==> config.mk <==
export PLATFORM = asap7
export DESIGN_NAME = uart_rx_deframer
export DESIGN_NICKNAME = d
export VERILOG_FILES = /design/src/rtl/uart_frame_pkg.sv /design/src/rtl/crc16_ppp_byte.sv /design/src/rtl/uart_rx_deframer.sv
export SDC_FILE = /design/constraint.sdc
export NUM_CORES = 1
export LEC_CHECK = 0
export BUFFER_PORTS_ARGS = -buffer_cell BUFx4_ASAP7_75t_R
export CAP_MARGIN = 20
export CORE_ASPECT_RATIO = 0.9
export CORE_MARGIN = 1
export CORE_UTILIZATION = 44
export CORNER = BC
export CTS_CLUSTER_SIZE = 12
export DETAILED_ROUTE_END_ITERATION = 16
export GPL_TIMING_DRIVEN = 0
export PLACE_DENSITY = 0.61
export SETUP_SLACK_MARGIN = 50.0
export SYNTH_ARGS = -nofsm -noshare
export SYNTH_HDL_FRONTEND = slang
export SYNTH_HIERARCHICAL = 1
export SYNTH_MINIMUM_KEEP_SIZE = 0
export SYNTH_SLANG_ARGS = --single-unit
==> constraint.sdc <==
# times in ps, capacitances in fF
create_clock -name clk -period 330 [get_ports clk]
set_clock_uncertainty 15 [all_clocks]
set_input_delay 82.5 -clock clk [delete_from_list [all_inputs] [get_ports clk]]
set_output_delay 82.5 -clock clk [all_outputs]
set_load 1 [all_outputs]
==> src/rtl/uart_frame_pkg.sv <==
// Shared constants and types for the serial packet framer/deframer pair.
// Flag/escape bytes, CRC-16/PPP parameters and the receive FSM state type.
package uart_frame_pkg;

   localparam logic [7:0]  FLAG     = 8'h7E;
   localparam logic [7:0]  ESC      = 8'h7D;
   localparam logic [7:0]  ESC_XOR  = 8'h20;

   localparam logic [15:0] FCS_INIT = 16'hFFFF;
   localparam logic [15:0] FCS_GOOD = 16'hF0B8;
   localparam logic [15:0] FCS_POLY = 16'h8408;

   typedef enum logic [1:0] {
      HUNT  = 2'd0,
      IDLE  = 2'd1,
      DATA  = 2'd2,
      ESC_S = 2'd3
   } rx_state_e;

endpackage

==> src/rtl/crc16_ppp_byte.sv <==
// Combinational one-byte update of the reflected CRC-16/PPP register.
// Shared by the receive deframer and the transmit framer.
module crc16_ppp_byte
   import uart_frame_pkg::*;
(
   input  logic [15:0] fcs_in,
   input  logic [7:0]  data_in,
   output logic [15:0] fcs_next_c
);

   logic [15:0] crc_c;

   // LSB-first shift, eight bits per byte
   always_comb begin
      crc_c = fcs_in ^ {8'h00, data_in};
      for (int i = 0; i < 8; i++) begin
         if (crc_c[0]) begin
            crc_c = (crc_c >> 1) ^ FCS_POLY;
         end else begin
            crc_c = crc_c >> 1;
         end
      end
   end

   assign fcs_next_c = crc_c;

endmodule

==> src/rtl/uart_rx_deframer.sv <==
// Flag-delimited frame decoder: removes byte stuffing, holds back the trailing
// two bytes as FCS, checks CRC-16/PPP and reports one status pulse per frame.
module uart_rx_deframer
   import uart_frame_pkg::*;
#(
   parameter int unsigned MAX_LEN  = 256,
   parameter int unsigned LEN_BITS = $clog2(MAX_LEN + 1)
) (
   input  logic                clk,
   input  logic                reset,
   input  logic [7:0]          in_data,
   input  logic                in_strobe,
   output logic [7:0]          out_data,
   output logic                out_strobe,
   output logic                frame_done,
   output logic                frame_good,
   output logic [LEN_BITS-1:0] frame_len
);

   localparam logic [LEN_BITS-1:0] LEN_MAX = LEN_BITS'(MAX_LEN);

   rx_state_e           state_q,      state_d;
   logic [15:0]         fcs_q,        fcs_d;
   logic [7:0]          dly0_q,       dly0_d;
   logic [7:0]          dly1_q,       dly1_d;
   logic [1:0]          cnt_q,        cnt_d;
   logic [LEN_BITS-1:0] len_q,        len_d;
   logic [7:0]          out_data_q,   out_data_d;
   logic                out_strobe_q, out_strobe_d;
   logic                frame_done_q, frame_done_d;
   logic                frame_good_q, frame_good_d;
   logic [LEN_BITS-1:0] frame_len_q,  frame_len_d;

   logic [7:0]          byte_c;
   logic [15:0]         fcs_next_c;
   logic                proc_c;

   // Escaped bytes are restored before they reach the CRC and delay line
   assign byte_c = (state_q == ESC_S) ? (in_data ^ ESC_XOR) : in_data;

   crc16_ppp_byte u_crc (
      .fcs_in     (fcs_q),
      .data_in    (byte_c),
      .fcs_next_c (fcs_next_c)
   );

   always_comb begin
      state_d      = state_q;
      fcs_d        = fcs_q;
      dly0_d       = dly0_q;
      dly1_d       = dly1_q;
      cnt_d        = cnt_q;
      len_d        = len_q;
      out_data_d   = out_data_q;
      out_strobe_d = 1'b0;
      frame_done_d = 1'b0;
      frame_good_d = frame_good_q;
      frame_len_d  = frame_len_q;
      proc_c       = 1'b0;

      if (in_strobe) begin
         case (state_q)
            HUNT: begin
               if (in_data == FLAG) begin
                  state_d = IDLE;
                  fcs_d   = FCS_INIT;
                  cnt_d   = 2'd0;
                  len_d   = '0;
               end
            end
            IDLE: begin
               if (in_data == ESC) begin
                  state_d = ESC_S;
               end else if (in_data != FLAG) begin
                  state_d = DATA;
                  proc_c  = 1'b1;
               end
            end
            DATA: begin
               if (in_data == FLAG) begin
                  frame_done_d = 1'b1;
                  frame_good_d = (cnt_q == 2'd2) && (fcs_q == FCS_GOOD);
                  frame_len_d  = len_q;
                  state_d      = IDLE;
                  fcs_d        = FCS_INIT;
                  cnt_d        = 2'd0;
                  len_d        = '0;
               end else if (in_data == ESC) begin
                  state_d = ESC_S;
               end else begin
                  proc_c = 1'b1;
               end
            end
            ESC_S: begin
               if (in_data == FLAG) begin
                  frame_done_d = 1'b1;
                  frame_good_d = 1'b0;
                  frame_len_d  = len_q;
                  state_d      = IDLE;
                  fcs_d        = FCS_INIT;
                  cnt_d        = 2'd0;
                  len_d        = '0;
               end else begin
                  state_d = DATA;
                  proc_c  = 1'b1;
               end
            end
            default: state_d = HUNT;
         endcase

         // Two newest bytes stay in the delay line; only the evicted one is payload
         if (proc_c) begin
            fcs_d  = fcs_next_c;
            dly0_d = dly1_q;
            dly1_d = byte_c;
            if (cnt_q == 2'd2) begin
               if (len_q == LEN_MAX) begin
                  frame_done_d = 1'b1;
                  frame_good_d = 1'b0;
                  frame_len_d  = LEN_MAX;
                  state_d      = HUNT;
                  fcs_d        = FCS_INIT;
                  cnt_d        = 2'd0;
                  len_d        = '0;
               end else begin
                  out_strobe_d = 1'b1;
                  out_data_d   = dly0_q;
                  len_d        = len_q + LEN_BITS'(1);
               end
            end else begin
               cnt_d = cnt_q + 2'd1;
            end
         end
      end
   end

   always_ff @(posedge clk or posedge reset) begin
      if (reset) begin
         state_q      <= HUNT;
         fcs_q        <= FCS_INIT;
         dly0_q       <= 8'h00;
         dly1_q       <= 8'h00;
         cnt_q        <= 2'd0;
         len_q        <= '0;
         out_data_q   <= 8'h00;
         out_strobe_q <= 1'b0;
         frame_done_q <= 1'b0;
         frame_good_q <= 1'b0;
         frame_len_q  <= '0;
      end else begin
         state_q      <= state_d;
         fcs_q        <= fcs_d;
         dly0_q       <= dly0_d;
         dly1_q       <= dly1_d;
         cnt_q        <= cnt_d;
         len_q        <= len_d;
         out_data_q   <= out_data_d;
         out_strobe_q <= out_strobe_d;
         frame_done_q <= frame_done_d;
         frame_good_q <= frame_good_d;
         frame_len_q  <= frame_len_d;
      end
   end

   assign out_data   = out_data_q;
   assign out_strobe = out_strobe_q;
   assign frame_done = frame_done_q;
   assign frame_good = frame_good_q;
   assign frame_len  = frame_len_q;

endmodule

==> reports/summary.md, run 1 <==
The most critical setup path has its startpoint at in_data[6]. Prior to clock tree synthesis, the placed netlist has a worst setup slack of 38.10 ps. The growth of design area from synthesis to finish came out at 19.16%. The tools report the max capacitance violation total as 0.

The core region is 113.8 sq um. The count of endpoints failing setup in the final report is 0. The floorplan has 37 rows. The startpoint of the most critical register-to-register path was state_q[0]$_DFFE_PP0P_.

During synthesis, Yosys emitted a total of 33 warnings. For the die area, the log shows 165.6 sq um. By area the synthesized netlist is led by DFFASRHQNx1_ASAP7_75t_R (47%), NAND2x1_ASAP7_75t_R (7.9%), INVx1_ASAP7_75t_R (4.5%), OA21x2_ASAP7_75t_R (4.3%), XNOR2x2_ASAP7_75t_R (4.0%). The top cell type by total area after synthesis is DFFASRHQNx1_ASAP7_75t_R. The H-tree was split into 3 levels. The family with the most delay on the worst path was simple AND/OR/NAND/NOR gates. 0 antenna diodes ended up in the layout. After detailed routing, the number of vias per cell comes to 6.194. The tools report the count of vias placed by the detailed router as 3,345.

TritonCTS built the clock tree. The routed design has 912 um of wire. The chip height was 12.31 um; the final cell utilization of the core was 54.41%. The number of register bits inferred by synthesis was 65; the ratio of total power to cell area was 20,600 nW/um^2. The slack of the critical path was 82.73 ps. The later-pin clock latency in the skew report is 47 ps, and the number of placed cells counting well taps is 523.

The detail route stage leaves a number of antenna-violating nets equal to 0. The average instance area after synthesis is 0.1460 sq um, and the post-synthesis cell count is 356. Headroom to the max-slew limit came out at 63.21%.

Top fanout value on the critical path: 10. The cell sitting at the root of the clock tree is a BUFx4_ASAP7_75t_R. After synthesis, the share of flip-flops with an asynchronous set or reset is 100.0%.

After layout, the minimum clock period comes to 247.3 ps. The HPWL after detailed placement is 659.9 um. The number of global-route vias before repair was 3,136. Largest incremental delay on the critical path: 42 ps. For the post-detailed-placement cell area, the log shows 59.91 sq um. The most frequent cell on the critical path was NAND2x1_ASAP7_75t_R.

The worst setup path is captured at a register. The combined buffer and inverter count along the critical path was 2; the number of clock buffers inserted by TritonCTS was 9. The tightest min-delay check is of the reg2reg type. The slew of the pin with the lowest slew margin is 117.7 ps, and the number of buffers added to fix hold violations after cts is 0.

The slowest stage of the critical path is the OR4x2_ASAP7_75t_R cell. The remaining routing DRC violations is 0. For this design the static power due to leakage is 35.78 nW. The initial DRC count was 99. The worst setup path category was in2reg.

Counting instances in the post-synthesis netlist gives the leading cell types as DFFASRHQNx1_ASAP7_75t_R (65), INVx1_ASAP7_75t_R (54), NAND2x1_ASAP7_75t_R (47), AND2x2_ASAP7_75t_R (23), OA21x2_ASAP7_75t_R (22). The first global-routing pass estimated 1507 um of wire. Hold is met by 23.89 ps. At the worst endpoint, the required time is 347 ps.

Once the clock tree was built, the resizer swapped 0 gates to a different size. Of the cells placed in the final design, the portion with a size suffix greater than 1 is 28.76%. For this run, the post-layout net count is 472. For this design the top-level I/O count stands at 31.

The synthesized netlist contains 33 unique library cells. In this run the most critical hold path is launched from frame_len[0]$_DFFE_PP0P_. The total global routing overflow came out at 0. Setup repair after global routing left no endpoint under its margin.

The count of endpoints failing hold in the final timing report was 0. Yosys instantiated no cell more often than DFFASRHQNx1_ASAP7_75t_R. The kind of start point of the critical path is an input pin. For the area of all placed cells without fillers, the log shows 61.94 sq um.

The floorplan step set the die width to 13.46 um. For the global-route usage over all layers, the log shows 7.224%. The tools report the total chip power as 1.276 mW.

The routed wire length per instance was 1.689 um; the maximum clock path buffer count was 2. The mapped netlist covers 51.98 sq um. Adding up every negative setup slack in the final design gives 0 ps. The routability congestion estimate from global placement is 0.5678, and the final count of pins violating max slew is 0. Data on the critical path arrives at its endpoint at 264 ps.

CTS saw 65 sinks. The logs give 0 for the post-CTS repair timing setup buffer count and 4 for the number of iterations in the first detailed-routing pass. The flow ran to the end, and the final reports show no timing, DRC or antenna violations. Fill cells in the final layout number 622.

For this configuration, the core starts out at a cell density of 45.66%. The number of buffer cells added on primary ports was 29. Entering global routing, the biggest net connects 66 pins. The synthesized design devotes to its leading area cell type 47.41% of total area.

After the flow finishes, the layout carries non-filler instances totaling 540. Traced cell by cell, the critical path runs through BUFx4 -> NAND2x1 -> OR4x1 -> OR4x2 -> OA21x2 -> BUFx2 -> NAND2x1 -> AND2x2. Timing would allow up to 4044 MHz. Clock-pin slew was measured on the worst setup and hold paths at 16 ps. The worst path uses 74.93% of the clock period. Of the synthesized area, sequential elements account for 47.41%.

The maximum vdd ir drop was 0.003931 V. For this run, the leading register cell type out of synthesis is DFFASRHQNx1_ASAP7_75t_R.
cell usage in the layout, fill, tap and decap left out, types with 2 or more instances in the layout:
master / n
DFFASRHQNx1_ASAP7_75t_R: 65
TIEHIx1_ASAP7_75t_R: 65
INVx1_ASAP7_75t_R: 53
NAND2x1_ASAP7_75t_R: 47
BUFx4_ASAP7_75t_R: 38
AND2x2_ASAP7_75t_R: 23
OA21x2_ASAP7_75t_R: 22
OR3x1_ASAP7_75t_R: 21
AND3x1_ASAP7_75t_R: 16
XNOR2x2_ASAP7_75t_R: 13
OAI22x1_ASAP7_75t_R: 10
OR4x1_ASAP7_75t_R: 9
BUFx2_ASAP7_75t_R: 8
AOI21x1_ASAP7_75t_R: 8
AO21x1_ASAP7_75t_R: 7
OAI21x1_ASAP7_75t_R: 6
BUFx3_ASAP7_75t_R: 6
AO32x1_ASAP7_75t_R: 6
XOR2x2_ASAP7_75t_R: 6
XNOR2x1_ASAP7_75t_R: 6
AND4x1_ASAP7_75t_R: 4
BUFx6f_ASAP7_75t_R: 3
NOR2x1_ASAP7_75t_R: 3
INVx3_ASAP7_75t_R: 3
OR2x2_ASAP7_75t_R: 2
OR5x1_ASAP7_75t_R: 2
worst register-to-register path: cells and delay by family, from the launching register on:
| family | cells | stage delay, ps |
|---|---|---|
| buffers and inverters | 2 | 47 |
| AND/OR/NAND/NOR | 4 | 94 |
| flip-flops | 1 | 50 |
| AO/OA/AOI/OAI | 1 | 26 |
final timing paths:
kind	end	slack (ps)	depth (start not counted)
setup / recovery	fcs_q[5]$_DFFE_PP1P_	83	8
hold / removal	frame_len[0]$_DFFE_PP0P_	24	1
setup reg to reg	fcs_q[5]$_DFFE_PP1P_	85	7
hold reg to reg	frame_len[0]$_DFFE_PP0P_	24	1
max in group asynchronous	fcs_q[10]$_DFFE_PP1P_	172	3
min in group asynchronous	frame_len[0]$_DFFE_PP0P_	40	2
state kept, by name, indices dropped and copies added (netlist names):
| name | flops |
|---|---|
| dly1_q | 8 |
| frame_len | 9 |
| frame_done | 1 |
| len_q | 9 |
| state_q | 2 |
| out_strobe | 1 |
| dly0_q | 8 |
| fcs_q | 16 |
| frame_good | 1 |
| out_data | 8 |
| cnt_q | 2 |
kinds of logic (layout without fill, tap and decap cells):
group,after synthesis,count (layout),synth area share (%)
and+or+nand+nor,130,130,22.86
AOI/OAI and AO/OA,63,63,13.83
other,1,65,0.08415
buffers and inverters,71,117,7.602
DFF,65,65,47.41
xor gates and xnor gates,26,26,8.219
layer usage:
| layer | track usage, % | vias to the layer above | routed length [um] | share of wire (%) |
|---|---|---|---|---|
| M5 | 2.241 | 0 | 27 | 3.0 |
| M3 | 13.75 | 141 | 435 | 48 |
| M1 | - | 1299 | - | - |
| M4 | 3.204 | 29 | 64 | 7.0 |
| M6 | 0 | 0 | 0 | 0 |
| M7 | 0 | - | 0 | 0 |
| M2 | 16.47 | 1876 | 385 | 42 |
final cells by class:
class | instances | area [sq um] | share of cell area, %
plain buffers | 17 | 1.589 | 2.566
clock buffers | 12 | 1.400 | 2.260
clock inverters | 4 | 0.3062 | 0.4944
inverters | 54 | 2.377 | 3.837
multi-input cells | 219 | 23.34 | 37.69
flip-flops and latches | 65 | 24.64 | 39.78
well taps | 74 | 2.158 | 3.484
tie cells | 65 | 2.843 | 4.590
repair buffers | 30 | 3.281 | 5.297
where the power goes:
part	total (mW)	internal [mW]	switching, mW
logic	0.537	0.305	0.232
registers	0.520	0.438	0.0820
clock network	0.219	0.109	0.110
total	1.28	0.851	0.424
No activity file was read; power rests on OpenSTA's default activity.
==> inputs of run 2 (changes only) <==
==> constraint.sdc (replaced) <==
# times in ps, capacitances in fF
create_clock -name clk -period 230 [get_ports clk]
set_clock_uncertainty 15 [all_clocks]
set_input_delay 57.5 -clock clk [delete_from_list [all_inputs] [get_ports clk]]
set_output_delay 57.5 -clock clk [all_outputs]
set_load 1 [all_outputs]
==> reports/summary.md, run 2 (synthesis gave the netlist of run 1 again) <==
The initial DRC count is 48 (-52%), and the number of flip-flops in the largest register is 16 (unchanged). The kind of start point of the critical path was a register. The later-pin clock latency in the skew report was 46 ps (about the same). The run gives 2.130 mW (+67%) as the total chip power. Data arrival at the endpoint of the critical path: 251 ps (-14 ps). The data required time of the critical path is 248 ps (-99 ps), and the slew of the pin with the lowest slew margin is 136.3 ps (+18.61 ps). The path class of the lowest-slack min-delay path is in2reg.

Timing would allow up to 4300 MHz. The setup TNS came out at -2.558 ps (-2.558 ps). Clock tree synthesis selected as its root buffer the cell BUFx4_ASAP7_75t_R. The number of global-route vias before repair was 3,483 (+11%).

STA classifies the critical path endpoint as a register. The floorplan row count was 37 (unchanged); the final antenna-violating net count was 0 (unchanged). The clock transition at the registers of the reported paths came out at 16 ps (about the same).

Ranked by flip-flop count, first place goes to fcs_q. The chip height works out to 12.31 um (unchanged). The routed wire length per instance was 1.712 um (+1.4%).

For the total global routing overflow, the log shows 0 (unchanged). The tools report the wire length after detailed routing as 1051 um (+15%). Endpoint of the worst register-to-register path: fcs_q[1]$_DFFE_PP1P_. The flop-to-flop setup slack is -3 ps (-87 ps). The cell depth of the worst min-delay path is 2 (+1), and the final cycle utilization of the critical path is 101.1%.

The logs give 3,779 (+13%) for the count of vias placed by the detailed router and 50.38 nW (+41%) for the leakage power total. The number of nets in the layout was 547 (+16%); the number of buffer cells added on primary ports was 29 (unchanged). The tools report the number of iterations in the first detailed-routing pass as 3 (-1). The top-level I/O count was 31 (unchanged).

The maximum vdd ir drop was 0.007042 V (+79%); the ratio of total power to cell area was 29,260 nW/um^2 (+42%). The initial core utilization is 45.66% (unchanged), and the pin count of the biggest net entering global routing is 66 (unchanged). Count of endpoints failing setup in the final report: 1 (+1). The fraction of layout instances using a drive strength above 1 works out to 42.22% (+13 points). For the HPWL after detailed placement, the log shows 663 um (+0.47%). The M3 wire length was 516 um (+19%). The routability congestion estimate from global placement was 0.5485 (-3.4%).

The area of the core is 113.8 sq um (unchanged). For the final count of pins violating max slew, the log shows 0 (unchanged). The top fanout value on the critical path was 3 (-7).

The flow ran to the end, but the final reports show violations. The tools report the maximum clock path buffer count as 2 (unchanged). TritonCTS built the clock tree.

The number of H-tree branching levels came out at 3 (unchanged). Tightest slew margin relative to the limit: 57.39% (-5.8 points). For the number of clock buffers inserted by TritonCTS, the log shows 9 (unchanged). M2 routed wirelength after detailed routing: 420 um (+9.1%). In the layout the commonest cells are DFFASRHQNx1_ASAP7_75t_R (65), TIEHIx1_ASAP7_75t_R (65), BUFx3_ASAP7_75t_R (55). The chip width came out at 13.46 um (unchanged). The checks that failed: negative setup slack. The run gives 0 (unchanged) as the total inserted antenna cells.

The post-layout instance count excluding filler cells is 614 (+14%). Setup repair after global routing could not meet its margin everywhere. The critical path is of the reg2reg type.

From synthesis to final layout, the design area changed by 40.03%. The logs give 90 um (+41%) for the sum of M4 wire segment lengths after detailed routing and 8.337% (+1.1 points) for the global-route usage over all layers. The depth of the worst register-to-register path came out at 8 (+1).

The startpoint of the most critical register-to-register path was state_q[1]$_DFFE_PP0P_. The run gives 1724 um (+14%) as the first-pass GRT wire length. For the clock sink count, the log shows 65 (unchanged).

The startpoint identified for the worst hold timing path is in_strobe. Number of placed cells counting well taps: 523 (unchanged). The smallest clock period supported by the final layout is computed as 232.6 ps.

The die area came out at 165.6 sq um (unchanged). The mean number of vias per cell was 6.155 (-0.64%); the slack of the critical path was -2.558 ps (-85.29 ps). The remaining routing DRC violations is 0 (unchanged), and the count of endpoints failing hold in the final timing report is 0 (unchanged). The max capacitance violation total came out at 0 (unchanged).

The path with the worst hold slack has its endpoint at state_q[1]$_DFFE_PP0P_.
## run 2: cell types whose count changed in the layout (fill, tap and decap cells not counted), moves of 3 or more
cell / before / now
AND2x4_ASAP7_75t_R: 0 / 5
NAND2x2_ASAP7_75t_R: 0 / 17
BUFx4f_ASAP7_75t_R: 1 / 20
BUFx3_ASAP7_75t_R: 6 / 55
NAND2x1_ASAP7_75t_R: 47 / 31
BUFx2_ASAP7_75t_R: 8 / 3
BUFx6f_ASAP7_75t_R: 3 / 31
BUFx12_ASAP7_75t_R: 1 / 4
AND2x2_ASAP7_75t_R: 23 / 18
BUFx4_ASAP7_75t_R: 38 / 18
## run 2: worst max path at each step
stage                           startpoint                  endpoint  slack (ps)
floorplan           state_q[1]$_DFFE_PP0P_      fcs_q[1]$_DFFE_PP1P_           2
global placement                in_data[7]  frame_len[4]$_DFFE_PP0P_         -27
detailed placement              in_data[7]  frame_len[5]$_DFFE_PP0P_         -27
CTS                 state_q[1]$_DFFE_PP0P_      fcs_q[1]$_DFFE_PP1P_          -3
global route        state_q[1]$_DFFE_PP0P_      fcs_q[1]$_DFFE_PP1P_          -8
finish              state_q[1]$_DFFE_PP0P_      fcs_q[1]$_DFFE_PP1P_          -3
## run 2: power breakdown
group | internal, mW | total (mW) | switching (mW)
clock | 0.234 | 0.380 | 0.146
combinational | 0.601 | 1.00 | 0.401
sequential | 0.629 | 0.748 | 0.119
total | 1.46 | 2.13 | 0.666
## run 2: layer usage
metal  track usage, %  share of wire, %  vias to the layer above
M1                  -                 -                     1451
M2              19.09                40                     2125
M3              16.55                49                      179
M4              3.228               8.6                       24
M5              2.063               2.2                        0
M6                  0                 0                        0
M7                  0                 0                        -
## run 2: final cells by class
class	instances	area, sq um
multi-input cells	221	25.06
plain buffers	17	2.333
fillers	596	41.04
clock buffers	15	2.100
repair buffers	103	11.24
flip-flops and latches	65	24.64
well taps	74	2.158
tie cells	65	2.843
inverters	54	2.406
## run 2: critical path, cell delays in order (launching register included)
cell,delay [ps]
DFFASRHQNx1_ASAP7_75t_R,43
BUFx6f_ASAP7_75t_R,14
OR2x2_ASAP7_75t_R,15
XNOR2x2_ASAP7_75t_R,27
XOR2x2_ASAP7_75t_R,25
XNOR2x2_ASAP7_75t_R,29
XOR2x2_ASAP7_75t_R,25
OR3x1_ASAP7_75t_R,10
AND2x2_ASAP7_75t_R,14
## run 2: timing repair
item                       4_1_cts  5_1_grt
pin swaps                       43       29
setup buffers                   46       19
gates resized for setup         61       17
cloned                          10        0
hold buffers                     0        0
setup endpoints to repair       84       85
## run 2: metrics by stage
step / cell area [sq um] / utilization, % / setup slack (ps) / hold WS, ps
floorplan: 55.75 / - / 2.440 / 21.26
global placement: 60.87 / 53.48 / -26.67 / 22.25
detailed placement: 60.87 / 53.48 / -27.31 / 22.56
CTS: 69.94 / 61.44 / -2.805 / 8.469
global route: 72.78 / 63.94 / -8.198 / 7.549
finish: 72.78 / 63.94 / -2.558 / 10.31
==> inputs of run 3 (changes only) <==
--- a/config.mk
+++ b/config.mk
@@ -14,7 +14,7 @@
 export CTS_CLUSTER_SIZE = 12
 export DETAILED_ROUTE_END_ITERATION = 16
 export GPL_TIMING_DRIVEN = 0
-export PLACE_DENSITY = 0.61
+export PLACE_DENSITY_LB_ADDON = 0.12
 export SETUP_SLACK_MARGIN = 50.0
 export SYNTH_ARGS = -nofsm -noshare
 export SYNTH_HDL_FRONTEND = slang
==> constraint.sdc (replaced) <==
# times in ps, capacitances in fF
create_clock -name clk -period 230 [get_ports clk]
set_clock_uncertainty 15 [all_clocks]
set_input_delay 57.5 -clock clk [delete_from_list [all_inputs] [get_ports clk]]
set_output_delay 57.5 -clock clk [all_outputs]
set_load 0.5 [all_outputs]
==> reports/summary.md, run 3 (synthesis gave the netlist of run 1 again) <==
The top-level I/O count is 31 (unchanged). HPWL after detailed placement: 659.4 um (-0.54%). Kind of start point of the critical path: a register. The path class of the lowest-slack min-delay path is in2reg.

Compared with the post-synthesis result, the final layout area differs by 38.68%. The kind of end point of the critical path is a register. The die area came out at 165.6 sq um (unchanged). The combined buffer and inverter count along the critical path is 5 (+4). fcs_q holds more flip-flops than any other register.

The tools report the post-detailed-placement cell area as 60.87 sq um (unchanged). The fraction of layout instances using a drive strength above 1 was 42.33% (+0.11 points). The post-placement setup slack was -27.60 ps (-0.2846 ps). The clock transition at the registers of the reported paths was 16 ps (about the same); the maximum clock path buffer count was 2 (unchanged). The critical path is of the reg2reg type. The ratio of total power to cell area works out to 28,950 nW/um^2 (-1.1%). The flow ran to the end, but the final reports show violations. The final cycle utilization of the critical path is 101.2% (+0.11 points), and the wire length after detailed routing is 1051 um (unchanged).

Setup repair after global routing could not meet its margin everywhere. The floorplan row count is 37 (unchanged). The tools report the number of iterations in the first detailed-routing pass as 4 (+1).

Top fanout value on the critical path: 4 (+1). The setup TNS came out at -8.700 ps (-6.143 ps). The run gives 0 (unchanged) as the final count of pins violating max slew. The logs give 8.424% (+0.088 points) for the global-route usage over all layers and 10.40 ps (+0.09070 ps) for the worst-case hold slack. The slew of the pin with the lowest slew margin was 232.2 ps (+95.85 ps). The final cell utilization of the core was 63.33% (-0.61 points); the area of all placed cells without fillers was 72.08 sq um (-0.96%). The number of flip-flops in the largest register works out to 16 (unchanged). The tightest slew margin relative to the limit came out at 27.44% (-30 points). For the later-pin clock latency in the skew report, the log shows 47 ps (about the same). For the sum of M4 wire segment lengths after detailed routing, the log shows 69 um (-23%). The largest incremental delay on the critical path works out to 43 ps (about the same). The data required time of the critical path is 249 ps (about the same).

After detailed routing, no signal wire sits above M5. The maximum vdd ir drop was 0.006607 V (-6.2%); the remaining routing DRC violations was 0 (unchanged). The routed wire length per instance works out to 1.709 um (-0.16%). On the critical path, the stage with the largest delay is an instance of DFFASRHQNx1_ASAP7_75t_R. The first-pass GRT wire length is 1749 um (+1.5%), and the max capacitance violation total is 0 (unchanged). The clock sink count was 65 (unchanged). The logs give 0 (unchanged) for the final antenna-violating net count and 0 (unchanged) for the total inserted antenna cells.

The area of the core came out at 113.8 sq um (unchanged). The family with the most delay on the worst path was simple AND/OR/NAND/NOR gates. The cell sitting at the root of the clock tree is a BUFx4_ASAP7_75t_R. The total global routing overflow is 0 (unchanged). The data arrival at the endpoint of the critical path is 252 ps (about the same), and the number of clock buffers inserted by TritonCTS is 9 (unchanged).

The tools report the initial core utilization as 45.66% (unchanged). Minimum clock period: 232.8 ps (+0.2593 ps). The M2 routed wirelength after detailed routing was 419 um (-0.24%); the number of nets in the layout was 547 (unchanged). The run gives -2.817 ps (-0.2593 ps) as the slack of the critical path. The number of global-route vias before repair is 3,536 (+1.5%).

The maximum clock frequency is 4295 MHz (-0.11%). The top cell types in the final layout, fill and taps aside, are DFFASRHQNx1_ASAP7_75t_R (65), TIEHIx1_ASAP7_75t_R (65), BUFx3_ASAP7_75t_R (60). Chip width: 13.46 um (unchanged). For the number of buffers added to fix hold violations after cts, the log shows 0 (unchanged). Number of H-tree branching levels: 3 (unchanged). The tools report the routability congestion estimate from global placement as 0.5440 (-0.82%). The pin count of the biggest net entering global routing is 66 (unchanged). The M3 wire length came out at 534 um (+3.5%).

The run gives 49.45 nW (-1.8%) as the leakage power total. Mean number of vias per cell: 6.042 (-1.8%). For the count of endpoints failing hold in the final timing report, the log shows 0 (unchanged). The final reports fail on negative setup slack.

The most frequent cell on the critical path is BUFx6f_ASAP7_75t_R. The count of endpoints failing setup in the final report came out at 4 (+3). The initial DRC count was 96 (+100%); the number of buffer cells added on primary ports was 29 (unchanged).

The chip height came out at 12.31 um (unchanged). The critical path goes through BUFx6f -> BUFx6f -> BUFx6f -> NAND2x2 -> AND3x4 -> AND2x4 -> AND3x4 -> BUFx6f -> BUFx12f -> NAND2x1 -> OA21x2. TritonCTS built the clock tree. The tools report the count of vias placed by the detailed router as 3,716 (-1.7%).
==> run 3: changes by cell type in the layout (fill, tap and decap cells not counted), sizes merged <==
cell	change
BUF	-1
INV	+3
OA21	-1
==> run 3: area by class of cell <==
type | count | area, sq um
Timing Repair Buffer | 104 | 10.89
Sequential cell | 65 | 24.64
Inverter | 54 | 2.406
Tap cell | 74 | 2.158
Clock inverter | 3 | 0.2333
Tie cell | 65 | 2.843
Buffer | 17 | 2.216
Fill cell | 602 | 41.74
Clock buffer | 13 | 1.735
Multi-Input combinational cell | 220 | 24.96
==> run 3: path summary, 6_finish.rpt <==
path | startpoint | end | slack (ps) | depth (start not counted)
max in group asynchronous | reset | fcs_q[10]$_DFFE_PP1P_ | 58 | 2
max reg2reg | state_q[1]$_DFFE_PP0P_ | out_data[4]$_DFFE_PP0P_ | -3 | 11
min | in_strobe | state_q[1]$_DFFE_PP0P_ | 10 | 2
max | state_q[1]$_DFFE_PP0P_ | out_data[4]$_DFFE_PP0P_ | -3 | 11
min reg2reg | dly0_q[1]$_DFFE_PP0P_ | dly0_q[1]$_DFFE_PP0P_ | 26 | 1
min in group asynchronous | reset | out_data[1]$_DFFE_PP0P_ | 51 | 2
==> run 3: per-stage QoR <==
step	cells	power [mW]
global placement	523	1.535
global route	615	2.156
detailed placement	523	1.541
CTS	603	2.048
floorplan	420	1.418
finish	615	2.087
==> run 3: power by group <==
group / switching [mW] / leakage, nW / internal (mW)
combinational: 0.395 / 39.9 / 0.588
sequential: 0.119 / 7.93 / 0.629
clock: 0.158 / 1.61 / 0.197
==> run 3: worst register-to-register path: cells and delay by family (launching register included) <==
family	cells	stage delay, ps
AND/OR/NAND/NOR	5	75
AO/OA/AOI/OAI	1	17
buffers and inverters	5	70
flip-flops	1	43
==> run 3: repair_timing <==
item | 4_1_cts | 5_1_grt
setup endpoints to repair | 84 | 85
setup buffers | 54 | 12
resized for setup | 60 | 10
gates cloned | 10 | 0
pin swaps | 40 | 17
==> run 3: metal layers <==
layer	up-vias	GRT usage, %
M1	1455	-
M2	2070	19.42
M3	165	16.89
M4	26	2.597
M5	0	2.394
M6	0	0
M7	-	0
